This run uses the IHP SG13G2 PDK with a modified .lib file. The gates' delay, capacitance and power values were changed, so the results differ from those of the original IHP SG13G2. The other PDK files (.lef, .gds, wire RC) are unchanged.

File: src/rtl/traffic_phase_ctrl_if.sv
// Signal bundle between the pulse/sensor side and the lamp/display side
// of the intersection phase sequencer.
interface traffic_phase_ctrl_if;
   // pulse is a one-cycle qualifier: side_req is latched every cycle, while night
   // and all timing act only in cycles where pulse is high; no back-pressure exists.
   logic       pulse;
   logic       side_req;
   logic       night;
   logic [2:0] main_lamp;
   logic [2:0] side_lamp;
   logic [5:0] sec_left;
   logic [2:0] state;
   logic       phase_done;

   modport master (
      output pulse, side_req, night,
      input  main_lamp, side_lamp, sec_left, state, phase_done
   );

   modport slave (
      input  pulse, side_req, night,
      output main_lamp, side_lamp, sec_left, state, phase_done
   );
endinterface

File: src/rtl/traffic_phase_ctrl.sv
// Two-road phase sequencer: main/side greens, yellows, all-red clearances and
// a night flashing mode, timed by a 6-bit seconds down-counter.
module traffic_phase_ctrl #(
   parameter int GREEN_MAIN = 10,
   parameter int GREEN_SIDE = 6,
   parameter int YELLOW     = 3,
   parameter int ALL_RED    = 1
) (
   input logic                 clk,
   input logic                 rst,
   traffic_phase_ctrl_if.slave bus
);

   typedef enum logic [2:0] {
      MG = 3'd0, MY = 3'd1, RA = 3'd2, SG = 3'd3,
      SY = 3'd4, RB = 3'd5, FL = 3'd6
   } phase_t;

   localparam logic [5:0] GM_L = 6'(GREEN_MAIN);
   localparam logic [5:0] GS_L = 6'(GREEN_SIDE);
   localparam logic [5:0] YL_L = 6'(YELLOW);
   localparam logic [5:0] AR_L = 6'(ALL_RED);

   phase_t     cur;
   logic [5:0] sec_left;
   logic       side_pending;
   logic       flash;
   logic       phase_done;
   logic       last_sec;

   assign last_sec       = (sec_left <= 6'd1);
   assign bus.state      = cur;
   assign bus.sec_left   = sec_left;
   assign bus.phase_done = phase_done;

   always_ff @(posedge clk) begin
      if (rst) begin
         cur          <= MG;
         sec_left     <= GM_L;
         side_pending <= 1'b0;
         flash        <= 1'b0;
         phase_done   <= 1'b0;
      end else begin
         phase_done <= 1'b0;
         if (bus.side_req) side_pending <= 1'b1;
         case (cur)
            MG: if (bus.pulse) begin
               if (!last_sec) sec_left <= sec_left - 6'd1;
               // a request arriving with the exit pulse still counts
               else if (side_pending || bus.side_req || bus.night) begin
                  cur <= MY; sec_left <= YL_L; phase_done <= 1'b1;
               end else sec_left <= 6'd0;
            end
            MY: if (bus.pulse) begin
               if (!last_sec) sec_left <= sec_left - 6'd1;
               else begin cur <= RA; sec_left <= AR_L; phase_done <= 1'b1; end
            end
            RA: if (bus.pulse) begin
               if (!last_sec) sec_left <= sec_left - 6'd1;
               else if (bus.night) begin
                  cur <= FL; sec_left <= 6'd0; flash <= 1'b1; phase_done <= 1'b1;
               end else begin
                  // clear overrides a same-cycle set from side_req above
                  cur <= SG; sec_left <= GS_L; side_pending <= 1'b0; phase_done <= 1'b1;
               end
            end
            SG: if (bus.pulse) begin
               if (!last_sec) sec_left <= sec_left - 6'd1;
               else begin cur <= SY; sec_left <= YL_L; phase_done <= 1'b1; end
            end
            SY: if (bus.pulse) begin
               if (!last_sec) sec_left <= sec_left - 6'd1;
               else begin cur <= RB; sec_left <= AR_L; phase_done <= 1'b1; end
            end
            RB: if (bus.pulse) begin
               if (!last_sec) sec_left <= sec_left - 6'd1;
               else begin cur <= MG; sec_left <= GM_L; phase_done <= 1'b1; end
            end
            FL: if (bus.pulse) begin
               if (bus.night) flash <= ~flash;
               else begin cur <= RB; sec_left <= AR_L; phase_done <= 1'b1; end
            end
            default: begin
               cur <= MG; sec_left <= GM_L; phase_done <= 1'b1;
            end
         endcase
      end
   end

   // lamps are {red, yellow, green}, decoded from registered state only
   always_comb begin
      bus.main_lamp = 3'b100;
      bus.side_lamp = 3'b100;
      case (cur)
         MG: bus.main_lamp = 3'b001;
         MY: bus.main_lamp = 3'b010;
         SG: bus.side_lamp = 3'b001;
         SY: bus.side_lamp = 3'b010;
         FL: begin
            bus.main_lamp = {1'b0, flash, 1'b0};
            bus.side_lamp = {1'b0, flash, 1'b0};
         end
         default: ;
      endcase
   end

endmodule

File: src/flat_wrapper.sv
// flat-port wrapper written by rule: the top's interface ports become plain ports
module traffic_phase_ctrl_flat 
#(
   parameter int GREEN_MAIN = 10,
   parameter int GREEN_SIDE = 6,
   parameter int YELLOW     = 3,
   parameter int ALL_RED    = 1
)
  (clk, rst, bus_pulse, bus_side_req, bus_night, bus_main_lamp, bus_side_lamp, bus_sec_left, bus_state, bus_phase_done);
  traffic_phase_ctrl_if bus_i ();
  input logic clk;
  input logic rst;
  input wire logic [$bits(bus_i.pulse)-1:0] bus_pulse;
  input wire logic [$bits(bus_i.side_req)-1:0] bus_side_req;
  input wire logic [$bits(bus_i.night)-1:0] bus_night;
  output wire logic [$bits(bus_i.main_lamp)-1:0] bus_main_lamp;
  output wire logic [$bits(bus_i.side_lamp)-1:0] bus_side_lamp;
  output wire logic [$bits(bus_i.sec_left)-1:0] bus_sec_left;
  output wire logic [$bits(bus_i.state)-1:0] bus_state;
  output wire logic [$bits(bus_i.phase_done)-1:0] bus_phase_done;
  assign bus_i.pulse = bus_pulse;
  assign bus_i.side_req = bus_side_req;
  assign bus_i.night = bus_night;
  assign bus_main_lamp = bus_i.main_lamp;
  assign bus_side_lamp = bus_i.side_lamp;
  assign bus_sec_left = bus_i.sec_left;
  assign bus_state = bus_i.state;
  assign bus_phase_done = bus_i.phase_done;
  traffic_phase_ctrl #(.GREEN_MAIN(GREEN_MAIN), .GREEN_SIDE(GREEN_SIDE), .YELLOW(YELLOW), .ALL_RED(ALL_RED)) u_core (.clk(clk), .rst(rst), .bus(bus_i));
endmodule
File: config.mk
export PLATFORM = ihp-sg13g2
export DESIGN_NAME = traffic_phase_ctrl_flat
export DESIGN_NICKNAME = d
export VERILOG_FILES = /design/src/rtl/traffic_phase_ctrl_if.sv /design/src/rtl/traffic_phase_ctrl.sv /design/src/flat_wrapper.sv
export SDC_FILE = /design/constraint.sdc
export NUM_CORES = 1
export LEC_CHECK = 0
export BUFFER_PORTS_ARGS = -buffer_cell sg13g2_buf_4
export CAP_MARGIN = 20
export CORE_UTILIZATION = 40
export DETAILED_ROUTE_END_ITERATION = 8
export GPL_TIMING_DRIVEN = 0
export LIB_FILES = /design/modified/sg13g2_stdcell_typ_1p20V_25C.lib
export PLACE_DENSITY_LB_ADDON = 0.3
export SKIP_LAST_GASP = 1
export SYNTH_ARGS = -nofsm -noshare
export SYNTH_HDL_FRONTEND = slang
export SYNTH_SLANG_ARGS = --single-unit
File: constraint.sdc
create_clock -name clk -period 2.78 [get_ports clk]
set_input_delay 0.417 -clock clk [delete_from_list [all_inputs] [get_ports clk]]
set_output_delay 0.417 -clock clk [all_outputs]
set_load 0.03 [all_outputs]
File: ihp-sg13g2_excerpts/config.mk
# From ihp-sg13g2/config.mk (excerpt)
# A value set with ?= is a default, which the design's own settings replace.
export DONT_USE_CELLS += \
sg13g2_lgcp_1 \
sg13g2_sighold \
sg13g2_slgcp_1 \
sg13g2_dfrbp_2
export CORE_MARGIN ?= 17.5
export PLACE_DENSITY ?= 0.65
export MIN_ROUTING_LAYER    ?= Metal2
export MAX_ROUTING_LAYER    ?= Metal5
File: ihp-sg13g2_excerpts/tech.lef
# From ihp-sg13g2/lef/sg13g2_tech.lef (excerpt)
LAYER Metal1
  TYPE ROUTING ;
  DIRECTION HORIZONTAL ;
  PITCH 0.42 ;
  WIDTH 0.16 ;
END Metal1
LAYER Metal2
  TYPE ROUTING ;
  DIRECTION VERTICAL ;
  PITCH 0.48 ;
  WIDTH 0.20 ;
END Metal2
LAYER Metal3
  TYPE ROUTING ;
  DIRECTION HORIZONTAL ;
  PITCH 0.42 ;
  WIDTH 0.20 ;
END Metal3
LAYER Metal4
  TYPE ROUTING ;
  DIRECTION VERTICAL ;
  PITCH 0.48 ;
  WIDTH 0.20 ;
END Metal4
LAYER Metal5
  TYPE ROUTING ;
  DIRECTION HORIZONTAL ;
  PITCH 0.42 ;
  WIDTH 0.20 ;
END Metal5
# From ihp-sg13g2/lef/sg13g2_stdcell.lef (excerpt)
SITE CoreSite
  CLASS CORE ;
  SIZE 0.48 BY 3.78 ;
END CoreSite
File: ihp-sg13g2_excerpts/setRC.tcl
# From ihp-sg13g2/setRC.tcl (excerpt)
# kohm/um and pF/um, for estimates until the routed wires are extracted.
set_layer_rc -layer Metal2 -resistance 2.53519E-03 -capacitance 1.69121E-04
set_layer_rc -layer Metal3 -resistance 1.54329E-03 -capacitance 1.82832E-04
set_layer_rc -layer Metal4 -resistance 6.31424E-04 -capacitance 1.66454E-04
set_layer_rc -layer Metal5 -resistance 6.84051E-04 -capacitance 8.57431E-05
set_wire_rc -signal -resistance 2.07259E-03 -capacitance 1.73072E-04
set_wire_rc -clock -resistance 2.48603E-03 -capacitance 1.44812E-04
File: ihp-sg13g2_excerpts/modified/cells.lib
/* Modified .lib (not the original IHP SG13G2 values) */
/* An excerpt, not the whole library; the values are the modified ones that the flow read. It holds,
   for a selection of cell families, the type with the most instances after synthesis (run 1). It
   also covers part of the worst setup path after layout (run 1). Delay tables are given for some
   arcs of that path, cut to the rows and columns near its slews and loads. The other tables are
   samples, cut to their first index points. Everything else is left out. */
/* /design/modified/sg13g2_stdcell_typ_1p20V_25C.lib (modified) */
library (sg13g2_stdcell_typ_1p20V_25C) {
  delay_model : table_lookup;
  capacitive_load_unit (1,pf);
  leakage_power_unit : "1pW";
  time_unit : "1ns";
  voltage_unit : "1V";
  nom_voltage : 1.2;
  power_lut_template (POWER_7x7ds1) {
    variable_1 : input_transition_time;
    variable_2 : total_output_net_capacitance;
  }
  lu_table_template (TIMING_DELAY_7x7ds1) {
    variable_1 : input_net_transition;
    variable_2 : total_output_net_capacitance;
  }
  power_lut_template (passive_POWER_7x1ds1) {
    variable_1 : input_transition_time;
  }
  cell (sg13g2_a21oi_1) {
    area : 9.072;
    cell_leakage_power : 295.351;
    pin (Y) {
      direction : "output";
      function : "!((A1*A2)+B1)";
      timing () {
        related_pin : "A1";
        timing_sense : negative_unate;
        timing_type : combinational;
        cell_rise (TIMING_DELAY_7x7ds1) {
          index_1 ("0.0186, 0.0966");
          index_2 ("0.001, 0.0234");
          values ( \
            "0.0858457, 0.327026", \
            "0.132945, 0.386426" \
          );
        }
      }
    }
    pin (A1) {
      direction : "input";
      capacitance : 0.00343587;
    }
    pin (A2) {
      direction : "input";
      capacitance : 0.00347642;
    }
    pin (B1) {
      direction : "input";
      capacitance : 0.00328125;
    }
  }
  cell (sg13g2_and2_1) {
    area : 9.072;
    cell_leakage_power : 192.654;
    pin (X) {
      direction : "output";
      function : "(A*B)";
      timing () {
        related_pin : "A";
        timing_sense : positive_unate;
        timing_type : combinational;
        cell_rise (TIMING_DELAY_7x7ds1) {
          index_1 ("0.0186, 0.0966");
          index_2 ("0.001, 0.0234, 0.039");
          values ( \
            "0.0981203, 0.199921, 0.264602", \
            "0.145761, 0.249003, 0.313571" \
          );
        }
      }
    }
    pin (A) {
      direction : "input";
      capacitance : 0.00246628;
    }
    pin (B) {
      direction : "input";
      capacitance : 0.00246004;
    }
  }
  cell (sg13g2_buf_1) {
    area : 7.2576;
    pin (X) {
      direction : "output";
      function : "A";
      timing () {
        related_pin : "A";
        timing_sense : positive_unate;
        timing_type : combinational;
        cell_rise (TIMING_DELAY_7x7ds1) {
          index_1 ("0.0186, 0.0966");
          index_2 ("0.0234, 0.039, 0.0648, 0.108");
          values ( \
            "0.197189, 0.271704, 0.3947, 0.600157", \
            "0.25518, 0.329816, 0.45262, 0.658391" \
          );
        }
      }
    }
    pin (A) {
      direction : "input";
      capacitance : 0.00262553;
    }
  }
  cell (sg13g2_buf_2) {
    area : 9.072;
    cell_leakage_power : 337.674;
    pin (X) {
      direction : "output";
      function : "A";
      timing () {
        related_pin : "A";
        timing_sense : positive_unate;
        timing_type : combinational;
        cell_rise (TIMING_DELAY_7x7ds1) {
          index_1 ("0.0966, 0.174, 0.3294");
          index_2 ("0.001, 0.0468");
          values ( \
            "0.159899, 0.281676", \
            "0.201323, 0.325634", \
            "0.261274, 0.392816" \
          );
        }
      }
    }
    pin (A) {
      direction : "input";
      capacitance : 0.00303834;
    }
  }
  cell (sg13g2_buf_4) {
    area : 14.5152;
    pin (X) {
      direction : "output";
      function : "A";
      timing () {
        related_pin : "A";
        timing_sense : positive_unate;
        timing_type : combinational;
        cell_rise (TIMING_DELAY_7x7ds1) {
          index_1 ("0.0186, 0.0966, 0.174");
          index_2 ("0.001, 0.0936, 0.156");
          values ( \
            "0.121175, 0.250467, 0.325745", \
            "0.192481, 0.323795, 0.398681", \
            "0.242938, 0.378481, 0.453078" \
          );
        }
      }
    }
    pin (A) {
      direction : "input";
      capacitance : 0.00429449;
    }
  }
  cell (sg13g2_dfrbpq_1) {
    area : 48.9888;
    cell_leakage_power : 898.508;
    pin (Q) {
      direction : "output";
      function : "IQ";
      timing () {
        related_pin : "CLK";
        timing_sense : non_unate;
        timing_type : rising_edge;
        cell_rise (TIMING_DELAY_7x7ds1) {
          index_1 ("0.0186, 0.0966, 0.174, 0.3294");
          index_2 ("0.001, 0.0234");
          values ( \
            "0.165691, 0.234849", \
            "0.205516, 0.275284", \
            "0.232725, 0.302365", \
            "0.273483, 0.3431" \
          );
        }
      }
    }
    pin (CLK) {
      direction : "input";
      capacitance : 0.00304665;
      internal_power () {
        rise_power (passive_POWER_7x1ds1) {
          index_1 ("0.0186, 0.0966, 0.174");
          values ( \
            "0.0208785, 0.0201483, 0.0201982" \
          );
        }
      }
    }
    pin (D) {
      direction : "input";
      capacitance : 0.00156158;
    }
    pin (RESET_B) {
      direction : "input";
      capacitance : 0.00559533;
    }
    ff (IQ,IQN) {
      clear : "RESET_B'";
      clocked_on : "CLK";
      next_state : "D";
    }
  }
  cell (sg13g2_inv_1) {
    area : 5.4432;
    cell_leakage_power : 90.7246;
    pin (Y) {
      direction : "output";
      function : "!(A)";
      timing () {
        related_pin : "A";
        timing_sense : negative_unate;
        timing_type : combinational;
        cell_rise (TIMING_DELAY_7x7ds1) {
          index_1 ("0.0186, 0.0966, 0.174");
          index_2 ("0.001, 0.0234");
          values ( \
            "0.0281736, 0.116309", \
            "0.0545718, 0.174509", \
            "0.0677592, 0.220611" \
          );
        }
      }
    }
    pin (A) {
      direction : "input";
      capacitance : 0.00240866;
    }
  }
  cell (sg13g2_mux2_2) {
    area : 19.9584;
    cell_leakage_power : 544.354;
    pin (X) {
      direction : "output";
      function : "(!S*A0)+(S*A1)";
      timing () {
        related_pin : "A0";
        timing_sense : positive_unate;
        timing_type : combinational;
        cell_rise (TIMING_DELAY_7x7ds1) {
          index_1 ("0.0186, 0.0966, 0.174");
          index_2 ("0.001, 0.0468, 0.078");
          values ( \
            "0.106213, 0.197959, 0.250129", \
            "0.150673, 0.242947, 0.295031", \
            "0.182972, 0.277183, 0.329251" \
          );
        }
      }
    }
    pin (A0) {
      direction : "input";
      capacitance : 0.00285524;
    }
    pin (A1) {
      direction : "input";
      capacitance : 0.00296153;
    }
    pin (S) {
      direction : "input";
      capacitance : 0.00519345;
    }
  }
  cell (sg13g2_nand2_1) {
    area : 7.2576;
    cell_leakage_power : 119.431;
    pin (Y) {
      direction : "output";
      function : "!(A*B)";
      timing () {
        related_pin : "A";
        timing_sense : negative_unate;
        timing_type : combinational;
        cell_rise (TIMING_DELAY_7x7ds1) {
          index_1 ("0.0186, 0.0966");
          index_2 ("0.001, 0.0234");
          values ( \
            "0.0354401, 0.135502", \
            "0.0681807, 0.20204" \
          );
        }
      }
    }
    pin (A) {
      direction : "input";
      capacitance : 0.00331882;
    }
    pin (B) {
      direction : "input";
      capacitance : 0.00342484;
    }
  }
  cell (sg13g2_nor2_1) {
    area : 7.2576;
    cell_leakage_power : 118.581;
    pin (Y) {
      direction : "output";
      function : "!(A+B)";
      timing () {
        related_pin : "B";
        timing_sense : negative_unate;
        timing_type : combinational;
        cell_rise (TIMING_DELAY_7x7ds1) {
          index_1 ("0.0966, 0.174, 0.3294");
          index_2 ("0.001, 0.0234, 0.039");
          values ( \
            "0.0863111, 0.300718, 0.434204", \
            "0.104598, 0.349945, 0.485335", \
            "0.129554, 0.436402, 0.58579" \
          );
        }
      }
      internal_power () {
        related_pin : "B";
        rise_power (POWER_7x7ds1) {
          index_1 ("0.0186, 0.0966");
          index_2 ("0.001, 0.0234");
          values ( \
            "0.0033279, 0.00395035", \
            "0.00320362, 0.00357298" \
          );
        }
      }
    }
    pin (A) {
      direction : "input";
      capacitance : 0.00316231;
    }
    pin (B) {
      direction : "input";
      capacitance : 0.00303582;
    }
  }
  cell (sg13g2_o21ai_1) {
    area : 9.072;
    cell_leakage_power : 326.731;
    pin (Y) {
      direction : "output";
      function : "!((A1+A2)*B1)";
      timing () {
        related_pin : "A1";
        timing_sense : negative_unate;
        timing_type : combinational;
        cell_rise (TIMING_DELAY_7x7ds1) {
          index_1 ("0.0186, 0.0966, 0.174");
          index_2 ("0.001, 0.0234, 0.039");
          values ( \
            "0.0741941, 0.248226, 0.367392", \
            "0.105837, 0.284196, 0.403676", \
            "0.126411, 0.314979, 0.434897" \
          );
        }
      }
      internal_power () {
        related_pin : "B1";
        rise_power (POWER_7x7ds1) {
          index_1 ("0.0186, 0.0966");
          index_2 ("0.001, 0.0234, 0.039");
          values ( \
            "0.00195054, 0.00254204, 0.00253326", \
            "0.0017739, 0.00227019, 0.00231508" \
          );
        }
      }
    }
    pin (A1) {
      direction : "input";
      capacitance : 0.00374242;
    }
    pin (A2) {
      direction : "input";
      capacitance : 0.00370807;
    }
    pin (B1) {
      direction : "input";
      capacitance : 0.00356269;
    }
  }
  cell (sg13g2_or2_1) {
    area : 9.072;
    cell_leakage_power : 305.621;
    pin (X) {
      direction : "output";
      function : "(A+B)";
      timing () {
        related_pin : "A";
        timing_sense : positive_unate;
        timing_type : combinational;
        cell_rise (TIMING_DELAY_7x7ds1) {
          index_1 ("0.0186, 0.0966");
          index_2 ("0.001, 0.0234, 0.039");
          values ( \
            "0.059185, 0.128458, 0.174063", \
            "0.0982069, 0.168029, 0.21369" \
          );
        }
      }
    }
    pin (A) {
      direction : "input";
      capacitance : 0.00214781;
    }
    pin (B) {
      direction : "input";
      capacitance : 0.00199849;
    }
  }
  cell (sg13g2_tiehi) {
    area : 7.2576;
    cell_leakage_power : 152.133;
    pin (L_HI) {
      direction : "output";
      function : "1";
    }
  }
  cell (sg13g2_xnor2_1) {
    area : 14.5152;
    cell_leakage_power : 455.755;
    pin (Y) {
      direction : "output";
      function : "!(A^B)";
      timing () {
        related_pin : "A";
        timing_sense : non_unate;
        timing_type : combinational;
        cell_rise (TIMING_DELAY_7x7ds1) {
          index_1 ("0.0186, 0.0966");
          index_2 ("0.001, 0.0234");
          values ( \
            "0.0821381, 0.281487", \
            "0.123726, 0.33006" \
          );
        }
      }
    }
    pin (A) {
      direction : "input";
      capacitance : 0.00674615;
    }
    pin (B) {
      direction : "input";
      capacitance : 0.00610597;
    }
  }
}
Results with the modified .lib:
======== Word level (Yosys, flattened, before mapping) ========
Cells that the tools add are included.
storage, ports and cells
  bits of input ports ..................... 5
  register bits after elaboration ......... 12
  word-level logic and storage cells ...... 94
operators by class
  bitwise logic cells ..................... 1
  add/sub/neg operators ................... 1
  equal/unequal tests ..................... 24
  multiplexer cells ....................... 53
  magnitude comparators ................... 1
  reductions and logical operators ........ 9
operator list
  operator                                                                number
  6-bit two-way mux                                                       12
  3-bit two-way mux                                                       17
  6-bit case mux with 6 select lines                                      1
  3-bit case mux with 7 select lines                                      1
  2-bit != test (second input constant)                                   10
  3-bit case mux with 3 select lines                                      2
  1-bit two-way mux                                                       17
  2-bit by 1-bit != test with 1-bit output (second input constant)        8
  15-bit AND reduction                                                    1
  3-bit equality test (second input constant)                             3
  7-bit AND reduction                                                     1
  3-bit by 2-bit equality test with 1-bit output (second input constant)  2
  6-bit by 1-bit <= comparator with 1-bit output (second input constant)  1
  6-bit AND reduction                                                     1
  6-bit by 1-bit subtractor with 6-bit output (second input constant)     1
  5-bit OR reduction                                                      1
  3-bit by 1-bit equality test with 1-bit output (second input constant)  1
  3-bit zero test                                                         1
  1-bit case mux with 3 select lines                                      1
  1-bit logical OR                                                        2
  2-bit two-way mux                                                       1
  1-bit case mux with 2 select lines                                      1
  2-bit nonzero test                                                      1
  2-bit OR reduction                                                      1
  1-bit NOT                                                               1

======== Depth between registers and ports, before layout ========
Gate-level depths: netlist (run 1).
  depth after elaboration ................. 6
  gate-level depth with buffers ........... 6

======== Least setup slack after synthesis (run 1) ========
Ideal clock, no wire load.
  kind .................................... register to output
  from .................................... register u_core.cur[2] (netlist: u_core.bus.state[2])
  to ...................................... output bus_side_lamp[2]
  cell stages (with the launch flop) ...... 4
  slack ................................... 760 ps
  buffers on the path ..................... 1
  required time ........................... 2363 ps
  arrival ................................. 1603 ps
  cells stage by stage .................... dfrbpq_1 > buf_2 > nor3_1 > nor2_1
between the ends
  word-level cells in the longest chain between the ends .. 2
RTL lines
  item                                                                                          line                      text
  from (decl)                                                                                   traffic_phase_ctrl.sv:24  phase_t cur;
  from (signal assigned)                                                                        traffic_phase_ctrl.sv:38  cur <= MG;
  from (signal assigned)                                                                        traffic_phase_ctrl.sv:51  cur <= MY; sec_left <= YL_L; phase_done <= 1'b1;
  from (signal assigned)                                                                        traffic_phase_ctrl.sv:56  else begin cur <= RA; sec_left <= AR_L; phase_done <= 1'b1; end
  3-bit equality test / 3-bit by 2-bit equality test with 1-bit output (equally long branches)  traffic_phase_ctrl.sv:94  case (cur)
  3-bit case mux with 3 select lines (*)                                                        traffic_phase_ctrl.sv:94
  to (decl)                                                                                     flat_wrapper.sv:17        output wire logic [$bits(bus_i.side_lamp)-1:0] bus_side_lamp;
Mark *: on every way between the ends. The rest lies on a longest branch, timed or not.

======== Worst setup path after layout (run 1) ========
  from .................................... register u_core.cur[0] (netlist: u_core.bus.state[0])
  to ...................................... output bus_side_lamp[2]
Same word-level chain as after synthesis.

======== Cells and area after synthesis (run 1), for the excerpt's cell types ========
instances and area
  cell              number  total area (sq um)
  nor2_1            15      108.9
  o21ai_1           13      117.9
  dfrbpq_1          12      587.9
  a21oi_1           12      108.9
  nand2_1           11      79.8
  inv_1             7       38.1
  and2_1            5       45.4
  buf_2             4       36.3
  buf_4             2       29.0
  mux2_2            1       20.0
  xnor2_1           1       14.5
  or2_1             1       9.1
  buf_1             1       7.3
  tiehi             1       7.3
  other types (16)  45      500.8
  total             131     1711.0

======== Worst setup path after layout (run 1), arc by arc ========
Extracted parasitics: loads include the wires, and delays are computed at the effective capacitance, not at the whole load.
start of the path
  kind .................................... register to output
  launch clock arrival .................... 0.3086 ns
arcs
  cell      pins      edge in and out  wire delay to the input (ns)  input transition (ns)  fanout  load capacitance (pF)  arc delay (ns)
  dfrbpq_1  CLK -> Q  rise -> rise     0.0000                        0.1200                 2       0.0095                 0.2401
  buf_1     A -> X    rise -> rise     0.0001                        0.0510                 8       0.0395                 0.2979
  buf_2     A -> X    rise -> rise     0.0002                        0.2840                 3       0.0167                 0.2880
  buf_1     A -> X    rise -> rise     0.0001                        0.0906                 8       0.0386                 0.3233
  nor2b_1   A -> Y    rise -> fall     0.0002                        0.2778                 3       0.0123                 0.1876
  nor2_1    B -> Y    fall -> rise     0.0001                        0.1384                 1       0.0049                 0.1364
  buf_4     A -> X    rise -> rise     0.0000                        0.1176                 1       0.0334                 0.2523
at the end point
  arrival ................................. 2.0353 ns
  required time ........................... 2.3630 ns
  slack ................................... 0.3277 ns

Results with the modified .lib:
==> summary.txt, run 1 <==
STA
  • Unrepaired setup endpoints after global routing: no
  • Max Slew Vio Count: 0
  • Final min period: 2.45 ns
  • Fin Hold WS: 0.424 ns
  • Slew HR: 0.866
  • Setup TNS: 0 ns
  • Fin crit share: 0.882
  • Setup violators final: 0
  • Max-fanout violation count: 0
  • Hold Vio Cnt, Final: 0
  • Final Worst Setup Slack: 0.328 ns
  • Fmax: 408 MHz
  • Skew final: 0.00590 ns
  • Slew @ Worst Pin: 0.336 ns

Clocking
  • Longest Clk Path Bufs: 2
  • CTS root buffer: buf_2
  • Setup Fix Bufs, Post-CTS: 0
  • Clock Latency Late Sink: 0.31 ns
  • Clock net sink count: 12
  • CTS tree: built
  • Clock transition at path regs: 0.13 ns
  • H-tree Lvls: 1
  • Hold Buf Count CTS: 0
  • TritonCTS buffer count: 3
  • # resized after CTS: 0

Final layout
  • Nets: 181
  • Share of cells above drive strength 1: 0.218
  • Antenna Cells: 0
  • Layout area overhead: 27.0%

Job
  • Max-capacitance violation count: 0

Floorplanning
  • Tap cells: 0
  • Die Area: 10,100 sq um
  • FP Rows: 16
  • Chip width: 100 microns
  • Starting Density: 0.437
  • IO Pins: 21
  • Core area: 3920 sq um
  • Die height: 100 microns

Critical path
  • Crit-path max FO: 8
  • R2r worst-path depth: 7
  • WP data arrival: 2.04 ns
  • Crit Reg-Reg Endpoint: u_core.bus.sec_left[2]
  • Required time of the critical path: 2.36 ns
  • Crit path capture type: output pin
  • Startpoint types: flop
  • Crit path kind: flop to output pin
  • R2R Path Start: u_core.bus.state[2]
  • Reg2reg setup slack: 0.73 ns

Synth
  • Post-synth top area share: 0.344
  • Most instantiated cells after synthesis: nor2_1 (15), o21ai_1 (13), a21oi_1 (12), dfrbpq_1 (12), nand2_1 (11)
  • Sequential area share after synthesis: 0.344
  • Mapped cell area: 1710 sq um
  • Gate Count Post-Synth: 131
  • Yosys reg bits: 12
  • Count leader, synth: nor2_1
  • Distinct cells, synth: 30
  • Synth Area per Inst: 13.1 sq um
  • Prevailing post-synth register cell: dfrbpq_1
  • Ys Warns: 1
  • Top post-synthesis cells by area: dfrbpq_1 (34%), o21ai_1 (6.9%), nor2_1 (6.4%), a21oi_1 (6.4%), nand2_1 (4.7%)
  • Largest area contributor in the netlist: dfrbpq_1

Placed design
  • Hpwl dp: 2.86 mm
  • Gpl congestion: 0.477
  • PortBufs: 20
  • Worst slack, placed: 0.721 ns

Power
  • Pwr/cell area: 281 nW/um^2
  • Worst VDD drop: 1.47 mV
  • Leakage: 0.283 uW
  • Tot Pwr: 610 uW

Global route
  • Vias in the first global route: 1,071
  • GRT Residual Overflow: 0
  • Initial antenna violation count: 0
  • First-pass GRT wire length: 6.24 mm
  • Pin count of the biggest net entering global routing: 9
  • Overall routing resource usage: 0.0557

Hold path
  • Worst Min Path Start: u_core.bus.sec_left[5]
  • Hold Crit Endpoint: u_core.bus.sec_left[5]
  • Hold depth: 2
  • Worst min path class: flop to flop

Status
  • Status: finished, final reports clean

Routing
  • DRC viols: 0
  • Routed WL: 3.62 mm
  • Avg Vias per Cell: 5.98
  • Antenna Nets Post-Route: 0
  • DR iter-0 viols: 97
  • Drt first pass iters: 4
  • DR vias: 1,041
  • Average wire per standard cell: 20.8 microns
## worst max-delay path, cell delays in order, from the launching register on
cell and delay, ns:
dfrbpq_1 0.24, buf_1 0.30, buf_2 0.29, buf_1 0.32, nor2b_1 0.19, nor2_1 0.14
buf_4 0.25
## logic make-up (layout without fill, tap and decap cells)
| family | count (synthesis) | count (layout) | share of synthesized area |
|---|---|---|---|
| xor+xnor | 1 | 1 | 0.00848 |
| other cells | 1 | 12 | 0.00424 |
| compound gates | 33 | 33 | 0.198 |
| flops | 12 | 12 | 0.344 |
| buf+inv | 15 | 47 | 0.0785 |
| simple gates | 68 | 68 | 0.355 |
| mux | 1 | 1 | 0.0117 |
## power breakdown
part           total [uW]  switching [uW]  internal, uW
Combinational        96.8            47.8          49.0
Sequential            451            5.85           445
Clock                62.5            37.5          24.8
## layer usage
metal / vias up / wire length (microns) / global-route usage / share of wire
Metal3: 46 / 1720 / 0.0916 / 0.47
Metal5: - / 0 / 0 / 0
Metal4: 0 / 236 / 0.00398 / 0.065
Metal2: 461 / 1670 / 0.132 / 0.46
Metal1: 534 / - / - / -
## worst max-delay path by stage
stage | from | endpoint | cells past startpoint
floorplan | u_core.bus.state[2] | bus_side_lamp[2] | 3
global placement | bus_pulse | u_core.bus.sec_left[3] | 6
detailed placement | u_core.bus.state[0] | bus_side_lamp[2] | 6
CTS | u_core.bus.state[0] | bus_side_lamp[2] | 6
global route | u_core.bus.state[0] | bus_side_lamp[1] | 6
finish | u_core.bus.state[0] | bus_side_lamp[2] | 6
## area by class of cell
cell class	instances	area, sq um
clock buffers	3	27.2
inverters	7	38.1
fillers	248	1750
multi-input cells	103	982
tie cells	12	87.1
plain buffers	8	96.2
flip-flops and latches	12	588
repair buffers	29	356
## placed cells by master, fill, tap and decap left out, types with 4 or more instances in the layout
master / synthesis / routed
nor2b_1: 5 / 5
nand2b_1: 4 / 4
tiehi: 1 / 12
buf_2: 4 / 7
a21oi_1: 12 / 12
and2_1: 5 / 5
nor3_1: 7 / 7
nand4_1: 4 / 4
buf_4: 2 / 22
o21ai_1: 13 / 13
nand3_1: 6 / 6
inv_1: 7 / 7
buf_1: 1 / 10
nor2_1: 15 / 15
nand2_1: 11 / 11
dfrbpq_1: 12 / 12
## flip-flops by register name, summed over array words and instances (netlist names)
name,cells
u_core.bus.sec_left,6
u_core.bus.state,3
u_core.bus.phase_done,1
u_core.flash,1
u_core.side_pending,1
## stage by stage
step / utilization / cells / cell area [sq um]
global route: 0.555 / 174 / 2170
finish: 0.555 / 174 / 2170
floorplan: - / 142 / 1790
detailed placement: 0.548 / 171 / 2150
CTS: 0.555 / 174 / 2170
global placement: 0.531 / 162 / 2080
No activity file was read; power rests on OpenSTA's default activity.
==> inputs of run 2 (changes only) <==
--- a/config.mk
+++ b/config.mk
@@ -7,7 +7,7 @@
 export LEC_CHECK = 0
 export BUFFER_PORTS_ARGS = -buffer_cell sg13g2_buf_4
 export CAP_MARGIN = 20
-export CORE_UTILIZATION = 40
+export CORE_UTILIZATION = 30
 export DETAILED_ROUTE_END_ITERATION = 8
 export GPL_TIMING_DRIVEN = 0
 export LIB_FILES = /design/modified/sg13g2_stdcell_typ_1p20V_25C.lib
Results with the modified .lib:
==> summary.txt, run 2 (synthesis gave the netlist of run 1 again) <==
Critical path
  • Crit-path max FO: 8
  • Crit path kind: flop to output pin
  • Crit path capture type: output pin
  • Startpoint types: flop
  • Reg2reg setup slack: 0.67 ns
  • Critical Path Max Stage Delay: 0.32 ns
  • Critical path, cell by cell: buf_1 > buf_2 > buf_1 > nor2b_1 > nor2_1 > buf_4
  • WP data arrival: 2.02 ns
  • R2r worst-path depth: 7
  • Slowest cell on the critical path: buf_1
  • Crit Reg-Reg Endpoint: u_core.bus.sec_left[2]
  • Required time of the critical path: 2.36 ns
  • R2R Path Start: u_core.bus.state[2]
  • Worst path most repeated cell: buf_1

STA
  • Fmax: 410 MHz
  • Setup violators final: 0
  • Max Slew Vio Count: 0
  • Hold Vio Cnt, Final: 0
  • Slew @ Worst Pin: 0.352 ns
  • Final min period: 2.44 ns
  • Unrepaired setup endpoints after global routing: no
  • Max-fanout violation count: 0
  • Final Worst Setup Slack: 0.344 ns
  • Setup TNS: 0 ns
  • Fin crit share: 0.876
  • Slew HR: 0.860
  • Skew final: 0.00568 ns

Clocking
  • Clock Latency Late Sink: 0.33 ns
  • Setup Fix Bufs, Post-CTS: 0
  • # resized after CTS: 0
  • Hold Buf Count CTS: 0
  • CTS tree: built
  • Longest Clk Path Bufs: 2
  • Clock transition at path regs: 0.09 ns
  • TritonCTS buffer count: 3
  • Clock net sink count: 12
  • CTS root buffer: buf_4
  • H-tree Lvls: 1

Hold path
  • Hold Crit Endpoint: u_core.bus.sec_left[5]
  • Worst min path class: flop to flop
  • Worst Min Path Start: u_core.bus.sec_left[5]
  • Hold depth: 2

Floorplanning
  • Starting Density: 0.318
  • Die Area: 12,200 sq um
  • Die height: 111 microns
  • Tap cells: 0
  • Core area: 5380 sq um
  • FP Rows: 19
  • Chip width: 111 microns
  • IO Pins: 21

Final layout
  • Largest register FFs: 6
  • Layout area overhead: 28.0%
  • Top reg by flops: u_core.bus.sec_left
  • Final-layout fill cell count: 358
  • Commonest cells after routing, fill and taps aside: buf_4 (25), nor2_1 (15), o21ai_1 (13)
  • Share of cells above drive strength 1: 0.218
  • Most common cell after layout, fill and taps aside: buf_4
  • Nets: 181
  • Antenna Cells: 0

Global route
  • Vias in the first global route: 1,022
  • First-pass GRT wire length: 6.18 mm
  • Initial antenna violation count: 0
  • Overall routing resource usage: 0.0460
  • Pin count of the biggest net entering global routing: 9
  • GRT Residual Overflow: 0

Routing
  • DR iter-0 viols: 95
  • Average wire per standard cell: 22.1 microns
  • Metal3 wire length: 1.66 mm
  • Antenna Nets Post-Route: 0
  • Drt first pass iters: 5
  • Metal4 WL: 223 microns
  • Metal2 wire length: 1.96 mm
  • Avg Vias per Cell: 5.94
  • DR vias: 1,033
  • Routed WL: 3.84 mm
  • DRC viols: 0

Placed design
  • PortBufs: 20
  • Worst slack, placed: 0.724 ns
  • Hpwl dp: 3.02 mm
  • Gpl congestion: 0.473

Power
  • Leakage: 0.527 uW
  • Worst VDD drop: 1.50 mV
  • Pwr/cell area: 291 nW/um^2

Status
  • Status: finished, final reports clean

Job
  • Max-capacitance violation count: 0
==> run 2: area by class of cell <==
class | instances | area [sq um] | area share
inverters | 7 | 38.1 | 0.0174
flip-flops and latches | 12 | 588 | 0.268
multi-input cells | 103 | 982 | 0.448
repair buffers | 29 | 356 | 0.162
plain buffers | 8 | 96.2 | 0.0439
clock buffers | 3 | 43.5 | 0.0199
tie cells | 12 | 87.1 | 0.0398
==> run 2: worst max path at each step <==
stage,start,endpoint,cells after the start
2_1_floorplan,u_core.bus.state[2],bus_side_lamp[2],3
3_3_place_gp,bus_pulse,u_core.bus.sec_left[3],6
3_5_place_dp,bus_pulse,u_core.bus.sec_left[3],7
4_1_cts,u_core.bus.state[0],bus_side_lamp[2],6
5_1_grt,u_core.bus.state[0],bus_side_lamp[2],6
6_report,u_core.bus.state[0],bus_side_lamp[2],6
==> run 2: worst max-delay path: cells and delay by family (launching register included) <==
kind / cells / cell delay, ns
buffers and inverters: 4 / 1.14
DFF: 1 / 0.23
and+or+nand+nor: 2 / 0.32
==> run 2: power breakdown <==
part	total (uW)	switching (uW)	internal, uW
combinational	96.6	47.5	49.0
clock	88.0	41.8	45.7
sequential	454	5.95	448
==> run 2: routing by layer <==
layer,global-route usage,share of wire
Metal4,0.00158,0.058
Metal5,0,0
Metal2,0.124,0.51
Metal3,0.0663,0.43
==> run 2: through the flow <==
stage          instances  hold slack, ns  cell area [sq um]  utilization  power (uW)
2_1_floorplan        142           0.396               1790            -         527
3_5_place_dp         171           0.384               2150        0.399         561
5_1_grt              174           0.445               2190        0.407         658
4_1_cts              174           0.416               2190        0.407         642
3_3_place_gp         162           0.384               2080        0.387         557
6_report             174           0.404               2190        0.407         638
==> inputs of run 3 (changes only) <==
--- a/config.mk
+++ b/config.mk
@@ -5,6 +5,7 @@
 export SDC_FILE = /design/constraint.sdc
 export NUM_CORES = 1
 export LEC_CHECK = 0
+export ABC_AREA = 1
 export BUFFER_PORTS_ARGS = -buffer_cell sg13g2_buf_4
 export CAP_MARGIN = 20
 export CORE_UTILIZATION = 30
Results with the modified .lib:
==> summary.txt, run 3 <==
STA
  • Setup violators final: 0
  • Setup TNS: 0 ns
  • Slew HR: 0.848
  • Hold Vio Cnt, Final: 0
  • Max-fanout violation count: 0
  • Fin crit share: 0.809
  • Fmax: 445 MHz
  • Final Worst Setup Slack: 0.532 ns
  • Unrepaired setup endpoints after global routing: no
  • Final min period: 2.25 ns
  • Max Slew Vio Count: 0
  • Fin Hold WS: 0.362 ns
  • Slew @ Worst Pin: 0.381 ns
  • Skew final: 0.00376 ns

Hold path
  • Worst min path class: flop to flop

Final layout
  • Share of cells above drive strength 1: 0.273
  • Final-layout fill cell count: 342
  • Area taken by multi-input logic gates: 864 sq um
  • Final std cell area, no fill: 2030 sq um
  • Core Util, Final: 0.411
  • Largest register FFs: 6
  • Nets: 172
  • Register area: 588 sq um
  • Layout area overhead: 27.4%
  • Most common cell after layout, fill and taps aside: nor2_1
  • Commonest cells after routing, fill and taps aside: nor2_1 (29), buf_4 (24), o21ai_1 (18)
  • Top reg by flops: u_core.bus.sec_left
  • Antenna Cells: 0

Clocking
  • Clock Latency Late Sink: 0.32 ns
  • CTS tree: built
  • Clock transition at path regs: 0.08 ns
  • # resized after CTS: 0
  • TritonCTS buffer count: 3
  • Hold Buf Count CTS: 0
  • Longest Clk Path Bufs: 2
  • Clock net sink count: 12
  • Setup Fix Bufs, Post-CTS: 0
  • CTS root buffer: buf_4
  • H-tree Lvls: 1

Floorplanning
  • Core area: 4930 sq um
  • Chip width: 108 microns
  • Starting Density: 0.323
  • IO Pins: 21
  • Die Area: 11,600 sq um
  • Die height: 108 microns
  • FP Rows: 18
  • Tap cells: 0

Global route
  • Overall routing resource usage: 0.0432
  • GRT Residual Overflow: 0
  • Pin count of the biggest net entering global routing: 9
  • Initial antenna violation count: 0
  • Vias in the first global route: 923
  • First-pass GRT wire length: 5.59 mm

Critical path
  • Crit path to: bus_main_lamp[1]
  • Reg2reg setup slack: 0.80 ns
  • WP data arrival: 1.83 ns
  • Crit-path max FO: 8
  • R2R Path Start: u_core.bus.state[2]
  • Startpoint types: flop
  • R2r worst-path depth: 7
  • Crit path launch: u_core.bus.state[2]
  • Crit path kind: flop to output pin
  • Crit path capture type: output pin
  • Required time of the critical path: 2.36 ns
  • Crit Reg-Reg Endpoint: u_core.bus.sec_left[2]

Synth
  • Synth Area per Inst: 12.4 sq um
  • Largest area contributor in the netlist: dfrbpq_1
  • Sequential area share after synthesis: 0.369
  • Prevailing post-synth register cell: dfrbpq_1
  • Mapped cell area: 1590 sq um
  • Distinct cells, synth: 22
  • Post-synth top area share: 0.369
  • Count leader, synth: nor2_1
  • Ys Warns: 1
  • Yosys reg bits: 12
  • Most instantiated cells after synthesis: nor2_1 (29), o21ai_1 (18), dfrbpq_1 (12)
  • Gate Count Post-Synth: 128
  • Top post-synthesis cells by area: dfrbpq_1 (37%), nor2_1 (13%), o21ai_1 (10%), nor2_2 (6.2%), a21oi_1 (5.1%)

Power
  • Clock power frac: 0.146
  • Sw Pwr: 74.2 uW
  • Sequential Power Share: 0.763
  • Leakage: 0.465 uW
  • Comb power frac: 0.092
  • Worst VDD drop: 3.12 mV
  • Int Pwr: 515 uW
  • Net Sw Frac: 0.126
  • Pwr/cell area: 291 nW/um^2

Routing
  • DR iter-0 viols: 115
  • Average wire per standard cell: 18.9 microns
  • Avg Vias per Cell: 5.32
  • Drt first pass iters: 4
  • DRC viols: 0
  • Antenna Nets Post-Route: 0
  • Routed WL: 3.12 mm
  • DR vias: 877

Status
  • Status: finished, final reports clean

Placed design
  • Hpwl dp: 2.58 mm
  • Worst slack, placed: 0.838 ns
  • DP Area: 1980 sq um
  • PortBufs: 20
  • Gpl congestion: 0.476

Job
  • Max-capacitance violation count: 0
-- run 3: cell types whose count changed after synthesis, sizes merged, moves of 3 or more --
| cell | change |
|---|---|
| nand4 | -4 |
| and2 | -6 |
| nor2 | +22 |
| o21ai | +5 |
| buf | -7 |
| nand2b | -4 |
| nand3 | -4 |
| nand3b | -3 |
| inv | +10 |
| a21oi | -5 |
| a221oi | -3 |
-- run 3: worst min-delay path by stage --
stage                      startpoint                     end  cells after the start
6_report       u_core.bus.sec_left[5]  u_core.bus.sec_left[5]                      2
2_1_floorplan            u_core.flash            u_core.flash                      2
4_1_cts                           rst  u_core.bus.sec_left[5]                      2
5_1_grt                           rst  u_core.bus.sec_left[2]                      2
3_3_place_gp   u_core.bus.sec_left[5]  u_core.bus.sec_left[5]                      2
3_5_place_dp   u_core.bus.sec_left[5]  u_core.bus.sec_left[5]                      2
-- run 3: kinds of logic after synthesis --
kind of cell | synth area share
XOR/XNOR | 0.0182
other | 0.00456
flip-flops | 0.369
buffers and inverters | 0.0832
AND/OR/NAND/NOR | 0.355
AO/OA/AOI/OAI | 0.170
-- run 3: worst max-delay path: stages, from the launching register on --
cell,delay [ns]
dfrbpq_1,0.22
buf_1,0.36
inv_8,0.10
nor2_1,0.19
nand2_1,0.22
o21ai_1,0.16
buf_4,0.26
-- run 3: final cells by class --
class | count | area share
Buffer | 1 | 0.00716
Clock buffer | 3 | 0.0215
Inverter | 17 | 0.0582
Multi-Input combinational cell | 97 | 0.426
Sequential cell | 12 | 0.290
Tie cell | 12 | 0.0430
Timing Repair Buffer | 23 | 0.154
-- run 3: metal layers --
| layer | wire, microns | vias to the layer above | global-route usage |
|---|---|---|---|
| Metal5 | 0 | - | 0 |
| Metal4 | 42 | 0 | 0 |
| Metal3 | 1470 | 10 | 0.0691 |
| Metal2 | 1610 | 383 | 0.108 |
| Metal1 | - | 484 | - |
-- run 3: power by group through the flow --
stage / clock, uW / sequential [uW] / combinational [uW]
floorplan: 0 / 464 / 31.4
global placement: 0 / 460 / 53.3
detailed placement: 0 / 460 / 53.7
CTS: 91.0 / 449 / 54.0
global route: 98.5 / 448 / 60.5
finish: 85.8 / 450 / 54.0
-- run 3: per-stage QoR --
step / cells / total power [uW]
4_1_cts: 165 / 594
5_1_grt: 165 / 607
3_5_place_dp: 162 / 514
3_3_place_gp: 159 / 513
6_report: 165 / 589
2_1_floorplan: 139 / 495
